===== config.mk =====
export PLATFORM = ihp-sg13g2
export DESIGN_NAME = uart_note_sequencer
export DESIGN_NICKNAME = d
export VERILOG_FILES = /design/src/rtl/music_pkg.sv /design/src/rtl/sync_fifo.sv /design/src/rtl/uart_note_sequencer.sv
export SDC_FILE = /design/constraint.sdc
export NUM_CORES = 1
export LEC_CHECK = 0
export BUFFER_PORTS_ARGS = -buffer_cell sg13g2_buf_2
export CAP_MARGIN = 20
export CELL_PAD_IN_SITES_DETAIL_PLACEMENT = 0
export CELL_PAD_IN_SITES_GLOBAL_PLACEMENT = 1
export CORE_UTILIZATION = 45
export CTS_CLUSTER_DIAMETER = 100
export CTS_CLUSTER_SIZE = 6
export DETAILED_ROUTE_END_ITERATION = 10
export HOLD_SLACK_MARGIN = 0.03
export PLACE_DENSITY_LB_ADDON = 0.08
export SYNTH_ARGS = -nofsm -noshare
export SYNTH_HDL_FRONTEND = slang
export SYNTH_SLANG_ARGS = --single-unit

===== constraint.sdc =====
create_clock -name sys_clk -period 2.29 [get_ports sys_clk]
set_input_delay 0.1145 -clock sys_clk [delete_from_list [all_inputs] [get_ports sys_clk]]
set_output_delay 0.1145 -clock sys_clk [all_outputs]
set_load 0.03 [all_outputs]

===== src/rtl/music_pkg.sv =====
// Shared constants and types for the UART note sequencer: packet headers,
// FSM state encodings and the FIFO note entry.
package music_pkg;

  localparam logic [7:0] HDR_NOTE  = 8'hA5;
  localparam logic [7:0] HDR_CTRL  = 8'hC3;
  localparam logic [7:0] CMD_FLUSH = 8'h00;

  typedef enum logic [1:0] {
    S_HDR,
    S_TONE,
    S_DUR,
    S_CMD
  } parse_state_t;

  typedef enum logic [1:0] {
    P_IDLE,
    P_LOAD,
    P_PLAY,
    P_GAP
  } play_state_t;

  typedef struct packed {
    logic [7:0] tone;
    logic [7:0] dur;
  } note_t;

  localparam int NOTE_W = $bits(note_t);

endpackage


===== src/rtl/sync_fifo.sv =====
// Single-clock FIFO with registered storage and occupancy counter.
// A push while full is accepted when a pop happens in the same cycle.
module sync_fifo #(
  parameter int WIDTH = 16,
  parameter int DEPTH = 16
) (
  input  logic             clk,
  input  logic             rst_n,
  input  logic             clr,
  input  logic             push,
  input  logic             pop,
  input  logic [WIDTH-1:0] din,
  output logic [WIDTH-1:0] dout,
  output logic             full,
  output logic             empty
);

  localparam int AW = $clog2(DEPTH);

  logic [WIDTH-1:0] mem [DEPTH];
  logic [AW-1:0]    wr_ptr;
  logic [AW-1:0]    rd_ptr;
  logic [AW:0]      count;
  logic             do_push;
  logic             do_pop;

  assign empty   = (count == '0);
  assign full    = (count == (AW+1)'(DEPTH));
  assign do_pop  = pop && !empty;
  assign do_push = push && (!full || do_pop);
  assign dout    = mem[rd_ptr];

  always_ff @(posedge clk or negedge rst_n) begin
    if (!rst_n) begin
      wr_ptr <= '0;
      rd_ptr <= '0;
      count  <= '0;
    end else if (clr) begin
      wr_ptr <= '0;
      rd_ptr <= '0;
      count  <= '0;
    end else begin
      if (do_push) wr_ptr <= wr_ptr + AW'(1);
      if (do_pop)  rd_ptr <= rd_ptr + AW'(1);
      case ({do_push, do_pop})
        2'b10:   count <= count + (AW+1)'(1);
        2'b01:   count <= count - (AW+1)'(1);
        default: count <= count;
      endcase
    end
  end

  always_ff @(posedge clk) begin
    if (do_push && !clr) mem[wr_ptr] <= din;
  end

endmodule


===== src/rtl/uart_note_sequencer.sv =====
// Parses UART note/control packets into a note FIFO and plays the queued
// notes back-to-back on music_tone/tone_en, timed by an internal 1 ms tick.
//
// state  | meaning
// S_HDR  | waiting for a packet header, other bytes discarded
// S_TONE | note packet: next byte is the tone
// S_DUR  | note packet: next byte is the duration, push or drop
// S_CMD  | control packet: next byte is the command
// P_IDLE | nothing sounding, waiting for a queued note
// P_LOAD | popping the FIFO head into the timers
// P_PLAY | tone sounding, ms_left counting down
// P_GAP  | silent gap after a note
module uart_note_sequencer
  import music_pkg::*;
#(
  parameter int TICK_DIV    = 12000,
  parameter int FIFO_DEPTH  = 16,
  parameter int DUR_UNIT_MS = 10,
  parameter int GAP_MS      = 20
) (
  input  logic       sys_clk,
  input  logic       sys_rst_n,
  input  logic       uart_done,
  input  logic [7:0] uart_data,
  input  logic       music_stop,
  output logic [7:0] music_tone,
  output logic       tone_en,
  output logic       busy,
  output logic       fifo_full,
  output logic       overflow
);

  localparam int            TW        = (TICK_DIV > 1) ? $clog2(TICK_DIV) : 1;
  localparam logic [TW-1:0] TICK_LAST = TW'(TICK_DIV - 1);
  localparam logic [15:0]   GAP_LOAD  = 16'(GAP_MS);

  parse_state_t  p_state, p_nxt;
  play_state_t   pl_state, pl_nxt;
  logic [7:0]    tone_lat;
  logic          push, pop, flush, ovf_set, seg_done;
  logic          fifo_empty;
  note_t         push_note;
  note_t         head;
  logic [TW-1:0] tick;
  logic [15:0]   ms_left;
  logic [7:0]    tone_q;
  logic          en_q;

  assign flush     = uart_done && (p_state == S_CMD) && (uart_data == CMD_FLUSH);
  assign pop       = (pl_state == P_LOAD) && !flush;
  assign push_note = {tone_lat, uart_data};
  assign seg_done  = !music_stop && (tick == '0) && (ms_left == 16'd1);

  sync_fifo #(
    .WIDTH (NOTE_W),
    .DEPTH (FIFO_DEPTH)
  ) u_fifo (
    .clk   (sys_clk),
    .rst_n (sys_rst_n),
    .clr   (flush),
    .push  (push),
    .pop   (pop),
    .din   (push_note),
    .dout  (head),
    .full  (fifo_full),
    .empty (fifo_empty)
  );

  always_comb begin
    p_nxt   = p_state;
    push    = 1'b0;
    ovf_set = 1'b0;
    if (uart_done) begin
      case (p_state)
        S_HDR: begin
          if (uart_data == HDR_NOTE)      p_nxt = S_TONE;
          else if (uart_data == HDR_CTRL) p_nxt = S_CMD;
        end
        S_TONE: p_nxt = S_DUR;
        S_DUR: begin
          p_nxt = S_HDR;
          if (uart_data != 8'h00) begin
            if (!fifo_full || pop) push = 1'b1;
            else                   ovf_set = 1'b1;
          end
        end
        S_CMD:   p_nxt = S_HDR;
        default: p_nxt = S_HDR;
      endcase
    end
  end

  always_comb begin
    pl_nxt = pl_state;
    if (flush) begin
      pl_nxt = P_IDLE;
    end else begin
      case (pl_state)
        P_IDLE: if (!fifo_empty && !music_stop) pl_nxt = P_LOAD;
        P_LOAD: pl_nxt = P_PLAY;
        P_PLAY: if (seg_done) pl_nxt = (GAP_MS > 0) ? P_GAP : P_IDLE;
        P_GAP:  if (seg_done) pl_nxt = P_IDLE;
        default: pl_nxt = P_IDLE;
      endcase
    end
  end

  always_ff @(posedge sys_clk or negedge sys_rst_n) begin
    if (!sys_rst_n) begin
      p_state  <= S_HDR;
      pl_state <= P_IDLE;
      tone_lat <= 8'h00;
      overflow <= 1'b0;
    end else begin
      p_state  <= p_nxt;
      pl_state <= pl_nxt;
      if (uart_done && p_state == S_TONE) tone_lat <= uart_data;
      if (flush)        overflow <= 1'b0;
      else if (ovf_set) overflow <= 1'b1;
    end
  end

  // The same down-counters time both the note and the gap that follows it.
  always_ff @(posedge sys_clk or negedge sys_rst_n) begin
    if (!sys_rst_n) begin
      tone_q  <= 8'h00;
      en_q    <= 1'b0;
      tick    <= '0;
      ms_left <= 16'd0;
    end else if (flush) begin
      tone_q  <= 8'h00;
      en_q    <= 1'b0;
      tick    <= '0;
      ms_left <= 16'd0;
    end else begin
      case (pl_state)
        P_LOAD: begin
          tone_q  <= head.tone;
          en_q    <= (head.tone != 8'h00);
          ms_left <= 16'(head.dur) * 16'(DUR_UNIT_MS);
          tick    <= TICK_LAST;
        end
        P_PLAY, P_GAP: begin
          if (!music_stop) begin
            if (tick == '0) begin
              tick    <= TICK_LAST;
              ms_left <= ms_left - 16'd1;
              if (ms_left == 16'd1) begin
                tone_q <= 8'h00;
                en_q   <= 1'b0;
                if (pl_state == P_PLAY) ms_left <= GAP_LOAD;
              end
            end else begin
              tick <= tick - TW'(1);
            end
          end
        end
        default: ;
      endcase
    end
  end

  assign music_tone = music_stop ? 8'h00 : tone_q;
  assign tone_en    = en_q && !music_stop;
  assign busy       = (pl_state != P_IDLE) || !fifo_empty;

endmodule


==> flow_metrics.env, run 1 <==
export IMPL_status="completed"
export IMPL_viasPerCell=6.20
export IMPL_yosys_area_top_type="dfrbpq_1"
export IMPL_powerDensity_nw_per_um2=421
export IMPL_yosysWarnings=1
export IMPL_setup_viol=0
export IMPL_relSlewSlack=0.784
export IMPL_yosysSeqAreaShare=0.542
export IMPL_grt_usage=0.0840
export IMPL_use_metal3=0.143
export IMPL_setup_ws_ns=0.154
export IMPL_dpl_hpwl_um=39400
export IMPL_cts_buffer_depth=3
export IMPL_num_vias=9974
export IMPL_initial_utilization=0.459
export IMPL_nFillCells=3327
export IMPL_insertion_delay_ns=0.35
export IMPL_cp_max_fo=8
export IMPL_wl_metal4_um=668
export IMPL_drt_wirelength_per_cell_um=33.5
export IMPL_drv_fanout=0
export IMPL_dr_pass1_iters=4
export IMPL_multi_input_area_um2=11600
export IMPL_clock_skew_ns=0.0119
export IMPL_synthDistinctLibCells=35
export IMPL_fin_crit_ns=2.14
export IMPL_wl_metal2_um=27900
export IMPL_worstMarginPinSlew_ns=0.543
export IMPL_die_y_um=289
export IMPL_cts_made_buffers=63
export IMPL_die_w_um=289
export IMPL_postSynthCellCount=1245
export IMPL_start_kind="register"
export IMPL_initialDrtViolationCount=393
export IMPL_grt_pass1_vias=10800
export IMPL_core_area_um2=63200
export IMPL_rows=66
export IMPL_place_congestion=0.444
export IMPL_die_area_um2=83500
export IMPL_cts_root_buf="buf_8"
export IMPL_drive_gt1_frac=0.0895
export IMPL_gr_total_overflow=0
export IMPL_htreeDepth=3
export IMPL_ant_nets=0
export IMPL_grt_first_pass_wirelength_um=80800
export IMPL_maxCapViolCount=0
export IMPL_busiest_layer="Metal2"
export IMPL_final_nets=1619
export IMPL_port_buffers=23
export IMPL_grt_max_degree=9
export IMPL_dp_slack_ns=0.109
export IMPL_metal4_usage=0.00158
export IMPL_totalWireLength_um=53800
export IMPL_hold_viol=0
export IMPL_period_share=0.933
export IMPL_cts_resized=0
export IMPL_hp_class="in -> reg"
export IMPL_grtUsagemetal2=0.196
export IMPL_synth_area_per_cell_um2=23.3
export IMPL_synthTopCellsByArea="dfrbpq_1 54%, mux2_1 18%, mux4_1 8.3%"
export IMPL_p_total_uw=14200
export IMPL_fmax_mhz=468
export IMPL_rsz0062_at_grt="no"
export IMPL_clkSlewWorstSetupHoldPaths_ns=0.02
export IMPL_synth_top_area_frac=0.542
export IMPL_antenna_found_initial=0
export IMPL_area_delta_synth_final_pct=15.8
export IMPL_synth_seq_cells=321
export IMPL_leakagePower_uw=2.07
export IMPL_drc=0
export IMPL_maxSlewViolCount=0
export IMPL_ios=24
export IMPL_critPathRequiredTime_ns=2.51
export IMPL_ir_drop_v=0.00727
export IMPL_synth_flop_cell="dfrbpq_1"
export IMPL_fin_setup_tns_ns=0
export IMPL_critPathKind="reg -> reg"
export IMPL_ff_latch_area_um2=15700
export IMPL_clock_sinks=321
export IMPL_crit_path_end_kind="register"
export IMPL_wl_metal3_um=25300
export IMPL_syn_area_um2=29000
export IMPL_antenna_cells=0
export IMPL_tap_cells=0
export IMPL_critical_path_arrival_ns=2.35
export IMPL_cts_tree="done"
## synth_stat cells (7+ instances only)
library cell / count
dfrbpq_1: 321
mux2_1: 281
mux4_1: 63
o21ai_1: 57
buf_1: 52
nor2_1: 50
nand2_1: 47
buf_2: 34
buf_4: 32
nor2b_1: 30
a21oi_1: 29
a22oi_1: 26
inv_1: 23
nand3_1: 23
and2_1: 20
a21o_1: 18
buf_8: 17
xnor2_1: 17
nand2b_1: 16
nor3_1: 15
nor4_1: 10
nand3b_1: 9
nand4_1: 9
a221oi_1: 8
or2_1: 7
xor2_1: 7
## metrics by stage
stage	instance area (um2)	utilization	instances	hold slack, ns
finish	33600	0.532	1609	0.0739
global route	33600	0.532	1609	0.0501
CTS	33600	0.531	1606	0.0398
detailed placement	30700	0.486	1534	0.289
global placement	30700	0.486	1534	0.286
floorplan	30900	-	1500	0.188
## sequential cells by signal, indices dropped and copies added, names as in the netlist
register / cells
pl_state: 2
ms_left: 16
tick: 14
u_fifo.wr_ptr: 4
tone_q: 8
u_fifo.count: 5
u_fifo.rd_ptr: 4
overflow: 1
en_q: 1
u_fifo.mem: 256
tone_lat: 8
p_state: 2
## path summary, 6_finish.rpt
path	start	end	slack, ns	depth (start not counted)
max	u_fifo.rd_ptr[2]	ms_left[9]	0.15	9
min	music_stop	pl_state[0]	0.07	4
max reg2reg	u_fifo.rd_ptr[2]	ms_left[9]	0.15	9
min reg2reg	ms_left[15]	ms_left[15]	0.29	1
max in group asynchronous	sys_rst_n	ms_left[7]	1.60	4
min in group asynchronous	sys_rst_n	u_fifo.count[0]	0.11	2
## worst max-delay path, cell delays in order, from the launching register on
cell and delay, ns:
dfrbpq_1 0.34, buf_2 0.21, mux4_1 0.25, mux2_1 0.12
a221oi_1 0.38, or3_1 0.17, nand3_1 0.15, a221oi_1 0.22
nor4_1 0.09, o21ai_1 0.09
## cells in the final DEF (no fill, tap or decap), types with 9 or more instances in the layout
cell	count
buf_1	105
nand3_1	23
buf_8	12
nand4_1	9
nand3b_1	9
inv_1	24
a21o_1	18
nor4_1	10
buf_16	56
and2_1	20
o21ai_1	57
nor2b_1	30
tiehi	256
a21oi_1	29
dfrbpq_1	321
nand2b_1	16
mux2_1	281
nor3_1	15
nor2_1	50
xnor2_1	17
nand2_1	47
a22oi_1	26
mux4_1	63
buf_2	59
## cell type report
type                       count  share of cell area
clock buffer                  65              0.0818
clock inverter                 2            0.000378
inverter                      23             0.00372
multi-input combinational    765               0.346
sequential                   321               0.468
tie                          256              0.0552
timing repair buffer         177              0.0453
## cells by family (layout without fill, tap and decap cells)
logic type,count (synthesis),count (layout),synth area share
buf+inv,158,267,0.0577
xor+xnor,24,24,0.0120
simple gates,257,257,0.0808
other cells,1,256,0.000250
compound gates,140,140,0.0495
flops,321,321,0.542
mux,344,344,0.258
## routing by layer
metal   part of all wire  up-vias
Metal1                 -     5240
Metal2              0.52     4646
Metal3              0.47       88
Metal4             0.012        0
Metal5                 0        -
## report_power, final
part           switching (uW)  internal, uW
sequential                132          7900
combinational             279           202
clock                    1840          3810
## what timing repair did
item,in CTS,in global routing
hold endpoints to repair,10,1
setup endpoints to repair,0,4
hold buffers,5,1
setup buffers,0,2
Power figures use the tool's default switching activity.
==> run 2, diff against run 1 <==
Settings changed: PLACE_DENSITY set to 0.77, PLACE_DENSITY_LB_ADDON 0.08 to not set.
==> run 2 against run 1 <==
  * Register-to-register slack improved by 0.11 ns
  * Utilization barely moved
  * Combinational power barely moved
  * Setup slack improved by 0.11 ns
  * Non-clock buffer count rose by 4
  * Critical endpoint is now ms_left[7]
  * Cell count rose by 0.19%
  * Clock-buffer cell count rose by 1
  * Clock power barely moved
  * Largest power group unchanged
  * Sequential share of layout area barely moved
  * Global-route usage fell by 0.29 points
  * Highest routed layer unchanged
==> flow_metrics.env, run 2 (same netlist as run 1, synthesis figures left out) <==
export IMPL_post_cts_setup_buffer_count=0
export IMPL_viasPerCell=6.20
export IMPL_leakagePower_uw=2.08
export IMPL_cts_buffer_depth=3
export IMPL_final_common_cell="dfrbpq_1"
export IMPL_ir_drop_v=0.0135
export IMPL_clock_sinks=321
export IMPL_cts_tree="done"
export IMPL_insertion_delay_ns=0.34
export IMPL_crit_buf_inv=3
export IMPL_grt_usage=0.0811
export IMPL_drc=0
export IMPL_cp_max_fo=8
export IMPL_r2r_start="u_fifo.rd_ptr[2]"
export IMPL_setup_viol=0
export IMPL_maxCapViolCount=0
export IMPL_critPathMaxStageDelay_ns=0.26
export IMPL_crit_path_end_kind="register"
export IMPL_crit_slowest_cell="mux4_1"
export IMPL_cts_root_buf="buf_8"
export IMPL_powerDensity_nw_per_um2=421
export IMPL_fin_crit_ns=2.03
export IMPL_antenna_found_initial=0
export IMPL_crit_chain="buf_8 > buf_1 > mux4_1 > mux2_1 > a221oi_1 > buf_1 > nand3_1 > a22oi_1 > o21ai_1 > xnor2_1 > a21o_1"
export IMPL_worstMarginPinSlew_ns=0.428
export IMPL_grt_first_pass_wirelength_um=79200
export IMPL_ant_nets=0
export IMPL_drive_gt1_frac=0.0720
export IMPL_largest_reg_flops=256
export IMPL_clock_skew_ns=0.0153
export IMPL_initialDrtViolationCount=480
export IMPL_critPathRequiredTime_ns=2.51
export IMPL_port_buffers=23
export IMPL_die_y_um=289
export IMPL_clkSlewWorstSetupHoldPaths_ns=0.02
export IMPL_rsz0062_at_grt="no"
export IMPL_final_util=0.532
export IMPL_maxSlewViolCount=0
export IMPL_hold_viol=0
export IMPL_area_delta_synth_final_pct=15.7
export IMPL_die_area_um2=83500
export IMPL_place_congestion=0.476
export IMPL_fmax_mhz=494
export IMPL_fin_setup_tns_ns=0
export IMPL_critical_path_arrival_ns=2.24
export IMPL_regMostFlops="u_fifo.mem"
export IMPL_gr_total_overflow=0
export IMPL_cts_made_buffers=63
export IMPL_nFillCells=3243
export IMPL_period_share=0.884
export IMPL_grt_pass1_vias=10800
export IMPL_start_kind="register"
export IMPL_finalHoldWorstSlack_ns=0.0704
export IMPL_die_w_um=289
export IMPL_relSlewSlack=0.829
export IMPL_antenna_cells=0
export IMPL_num_vias=10000
export IMPL_final_nets=1623
export IMPL_reg2reg_slack_ns=0.26
export IMPL_drt_wirelength_per_cell_um=32.4
export IMPL_htreeDepth=3
export IMPL_hp_class="in -> reg"
export IMPL_hp_start="uart_data[2]"
export IMPL_cpMostUsedCell="buf_1"
export IMPL_dr_pass1_iters=4
export IMPL_largest_registers="u_fifo.mem (256), ms_left (16), tick (14)"
export IMPL_drv_fanout=0
export IMPL_critical_path_top_delay_family="compound AO/OA/AOI/OAI gates"
export IMPL_status="completed"
export IMPL_grt_max_degree=9
export IMPL_initial_utilization=0.459
export IMPL_rows=66
export IMPL_tap_cells=0
export IMPL_critPathKind="reg -> reg"
export IMPL_totalWireLength_um=52200
export IMPL_final_cell_mix="321 x dfrbpq_1, 281 x mux2_1, 256 x tiehi"
export IMPL_ios=24
export IMPL_dpl_hpwl_um=39100
export IMPL_core_area_um2=63200
export IMPL_startpoint="u_fifo.rd_ptr[2]"
==> run 2: power by group <==
group | total [uW] | switching, uW | internal [uW]
clock network | 5650 | 1810 | 3840
registers | 8030 | 134 | 7900
logic | 480 | 281 | 199
==> run 2: cell type report <==
| class | count | area (um2) | area share |
|---|---|---|---|
| clock buffers | 66 | 2780 | 0.0826 |
| tie cells | 256 | 1860 | 0.0553 |
| multi-input cells | 765 | 11600 | 0.346 |
| inverters | 23 | 125 | 0.00372 |
| flip-flops and latches | 321 | 15700 | 0.468 |
| repair buffers | 181 | 1500 | 0.0445 |
==> run 2: metrics by stage <==
stage | std cells | power [uW] | setup WS [ns] | cell area (um2)
floorplan | 1500 | 8430 | 0.678 | 30900
global placement | 1541 | 8540 | 0.282 | 30800
detailed placement | 1541 | 8560 | 0.256 | 30800
CTS | 1612 | 14200 | 0.258 | 33600
global route | 1612 | 14500 | 0.0689 | 33600
finish | 1612 | 14200 | 0.265 | 33600
==> run 2: worst reg2reg max path, stage by stage, from the launching register on <==
cell      delay, ns
dfrbpq_1       0.21
buf_8          0.12
buf_1          0.15
mux4_1         0.26
mux2_1         0.14
a221oi_1       0.26
buf_1          0.22
nand3_1        0.12
a22oi_1        0.10
o21ai_1        0.10
xnor2_1        0.12
a21o_1         0.12
==> run 2: layer usage <==
metal	wire length [um]	up-vias	GRT usage
Metal5	0	-	0
Metal4	607	0	0.000664
Metal3	23700	90	0.134
Metal2	27900	4650	0.196
Metal1	-	5261	-
==> run 2: timing repair <==
| item | 4_1_cts | 5_1_grt |
|---|---|---|
| hold endpoints to repair | 8 | 0 |
| gates resized for setup | 0 | 0 |
| hold buffers | 5 | 0 |
==> run 2: worst paths after layout <==
check / to / depth (start not counted)
max in group asynchronous: tone_q[0] / 5
worst max register to register: ms_left[7] / 11
min in group asynchronous: ms_left[11] / 2
worst max-delay path: ms_left[7] / 11
worst min-delay path: tone_lat[2] / 2
worst min register to register: tick[8] / 2
==> run 3, diff against run 2 <==
Settings changed: CELL_PAD_IN_SITES_GLOBAL_PLACEMENT 1 to 2, PLACE_DENSITY 0.77 to 0.85.
==> run 3 against run 2 <==
  * Hold slack got worse by 0.012 ns
  * Setup slack lost 0.11 ns
  * Critical path type unchanged
  * Critical endpoint is now ms_left[10]
  * Largest power group unchanged
  * Register-to-register slack got worse by 0.11 ns
==> flow_metrics.env, run 3 (same netlist as run 1, synthesis figures left out) <==
export IMPL_drive_gt1_frac=0.0823
export IMPL_hp_class="in -> reg"
export IMPL_relSlewSlack=0.830
export IMPL_setup_ws_ns=0.152
export IMPL_critical_path_arrival_ns=2.35
export IMPL_drt_wirelength_per_cell_um=33.4
export IMPL_clock_sinks=321
export IMPL_die_y_um=289
export IMPL_grt_max_degree=9
export IMPL_dpl_cell_area_um2=30700
export IMPL_port_buffers=23
export IMPL_critPathMaxStageDelay_ns=0.29
export IMPL_r2r_start="u_fifo.rd_ptr[2]"
export IMPL_rows=66
export IMPL_place_congestion=0.448
export IMPL_largest_reg_flops=256
export IMPL_postCtsHoldBufs=1
export IMPL_num_vias=10100
export IMPL_core_area_um2=63200
export IMPL_ant_nets=0
export IMPL_fmax_mhz=468
export IMPL_maxCapViolCount=0
export IMPL_htreeDepth=3
export IMPL_cts_buffer_depth=3
export IMPL_hold_viol=0
export IMPL_p_total_uw=14200
export IMPL_post_cts_setup_buffer_count=0
export IMPL_ir_drop_v=0.00973
export IMPL_crit_chain="buf_2 > buf_1 > mux4_1 > nand2b_1 > nand4_1 > a221oi_1 > or3_1 > and2_1 > mux2_1 > o21ai_1"
export IMPL_critPathKind="reg -> reg"
export IMPL_cts_root_buf="buf_8"
export IMPL_worstMarginPinSlew_ns=0.425
export IMPL_grt_first_pass_wirelength_um=81500
export IMPL_die_w_um=289
export IMPL_rsz0062_at_grt="no"
export IMPL_powerDensity_nw_per_um2=423
export IMPL_initialDrtViolationCount=454
export IMPL_antenna_cells=0
export IMPL_leakagePower_uw=2.08
export IMPL_fin_crit_ns=2.14
export IMPL_drv_fanout=0
export IMPL_wl_metal2_um=28200
export IMPL_cts_resized=0
export IMPL_largest_registers="u_fifo.mem (256), ms_left (16), tick (14)"
export IMPL_antenna_found_initial=0
export IMPL_wl_metal4_um=1090
export IMPL_ios=24
export IMPL_fin_setup_tns_ns=0
export IMPL_clock_skew_ns=0.0122
export IMPL_period_share=0.934
export IMPL_drc=0
export IMPL_final_nets=1615
export IMPL_setup_viol=0
export IMPL_status="completed"
export IMPL_viasPerCell=6.31
export IMPL_cts_made_buffers=63
export IMPL_hp_start="uart_data[2]"
export IMPL_grt_usage=0.0839
export IMPL_crit_path_end_kind="register"
export IMPL_gr_total_overflow=0
export IMPL_cts_tree="done"
export IMPL_final_util=0.531
export IMPL_regMostFlops="u_fifo.mem"
export IMPL_crit_slowest_cell="dfrbpq_1"
export IMPL_totalWireLength_um=53500
export IMPL_wl_metal3_um=24200
export IMPL_nFillCells=3271
export IMPL_final_cell_mix="321 x dfrbpq_1, 281 x mux2_1, 256 x tiehi"
export IMPL_start_kind="register"
export IMPL_dp_slack_ns=0.213
export IMPL_die_area_um2=83500
export IMPL_dr_pass1_iters=4
export IMPL_startpoint="u_fifo.rd_ptr[2]"
export IMPL_clkSlewWorstSetupHoldPaths_ns=0.02
export IMPL_initial_utilization=0.459
export IMPL_area_delta_synth_final_pct=15.5
export IMPL_insertion_delay_ns=0.34
export IMPL_grt_pass1_vias=10900
export IMPL_critPathRequiredTime_ns=2.50
export IMPL_cp_max_fo=8
export IMPL_final_common_cell="dfrbpq_1"
export IMPL_tap_cells=0
export IMPL_maxSlewViolCount=0
export IMPL_stdcell_area_um2=33500
export IMPL_dpl_hpwl_um=39000
run 3: cell types whose count changed in the layout (fill, tap and decap cells not counted), sizes merged:
cell / previous run / this run
buf: 242 / 237
dlygate4sd3: 5 / 2
run 3: layout make-up:
| class | count | area (um2) | area share |
|---|---|---|---|
| tie | 256 | 1860 | 0.0554 |
| clock buffer | 66 | 2780 | 0.0828 |
| multi-input combinational | 765 | 11600 | 0.347 |
| sequential | 321 | 15700 | 0.469 |
| timing repair buffer | 173 | 1430 | 0.0426 |
| inverter | 23 | 125 | 0.00373 |
run 3: where the power goes:
part / internal [uW] / total [uW] / switching [uW]
Combinational: 196 / 472 / 275
Clock: 3840 / 5670 / 1830
Sequential: 7900 / 8030 / 134
run 3: metrics by stage:
stage,hold slack [ns],cells
2_1_floorplan,0.188,1500
3_3_place_gp,0.283,1536
3_5_place_dp,0.289,1536
4_1_cts,0.0305,1603
5_1_grt,0.0321,1604
6_report,0.0586,1604
run 3: worst max-delay path: cells and delay by family (launching register included):
family / cells / cell delay [ns]
AOI/OAI and AO/OA: 2 / 0.34
and+or+nand+nor: 4 / 0.59
DFF: 1 / 0.29
buffers and inverters: 2 / 0.43
muxes: 2 / 0.36
run 3: path summary, 6_finish.rpt:
kind | depth (start not counted) | slack (ns) | endpoint
setup / recovery | 10 | 0.15 | ms_left[10]
hold / removal | 2 | 0.06 | u_fifo.mem[15][2]
setup reg to reg | 10 | 0.15 | ms_left[10]
hold reg to reg | 2 | 0.30 | tick[5]
max in group asynchronous | 4 | 1.59 | u_fifo.count[0]
min in group asynchronous | 1 | 0.07 | ms_left[12]
run 3: routing by layer:
| metal | up-vias | global-route usage | share of wire |
|---|---|---|---|
| Metal4 | 2 | 0.00143 | 0.020 |
| Metal2 | 4732 | 0.203 | 0.53 |
| Metal3 | 139 | 0.137 | 0.45 |
| Metal5 | - | 0 | 0.00049 |
| Metal1 | 5247 | - | - |
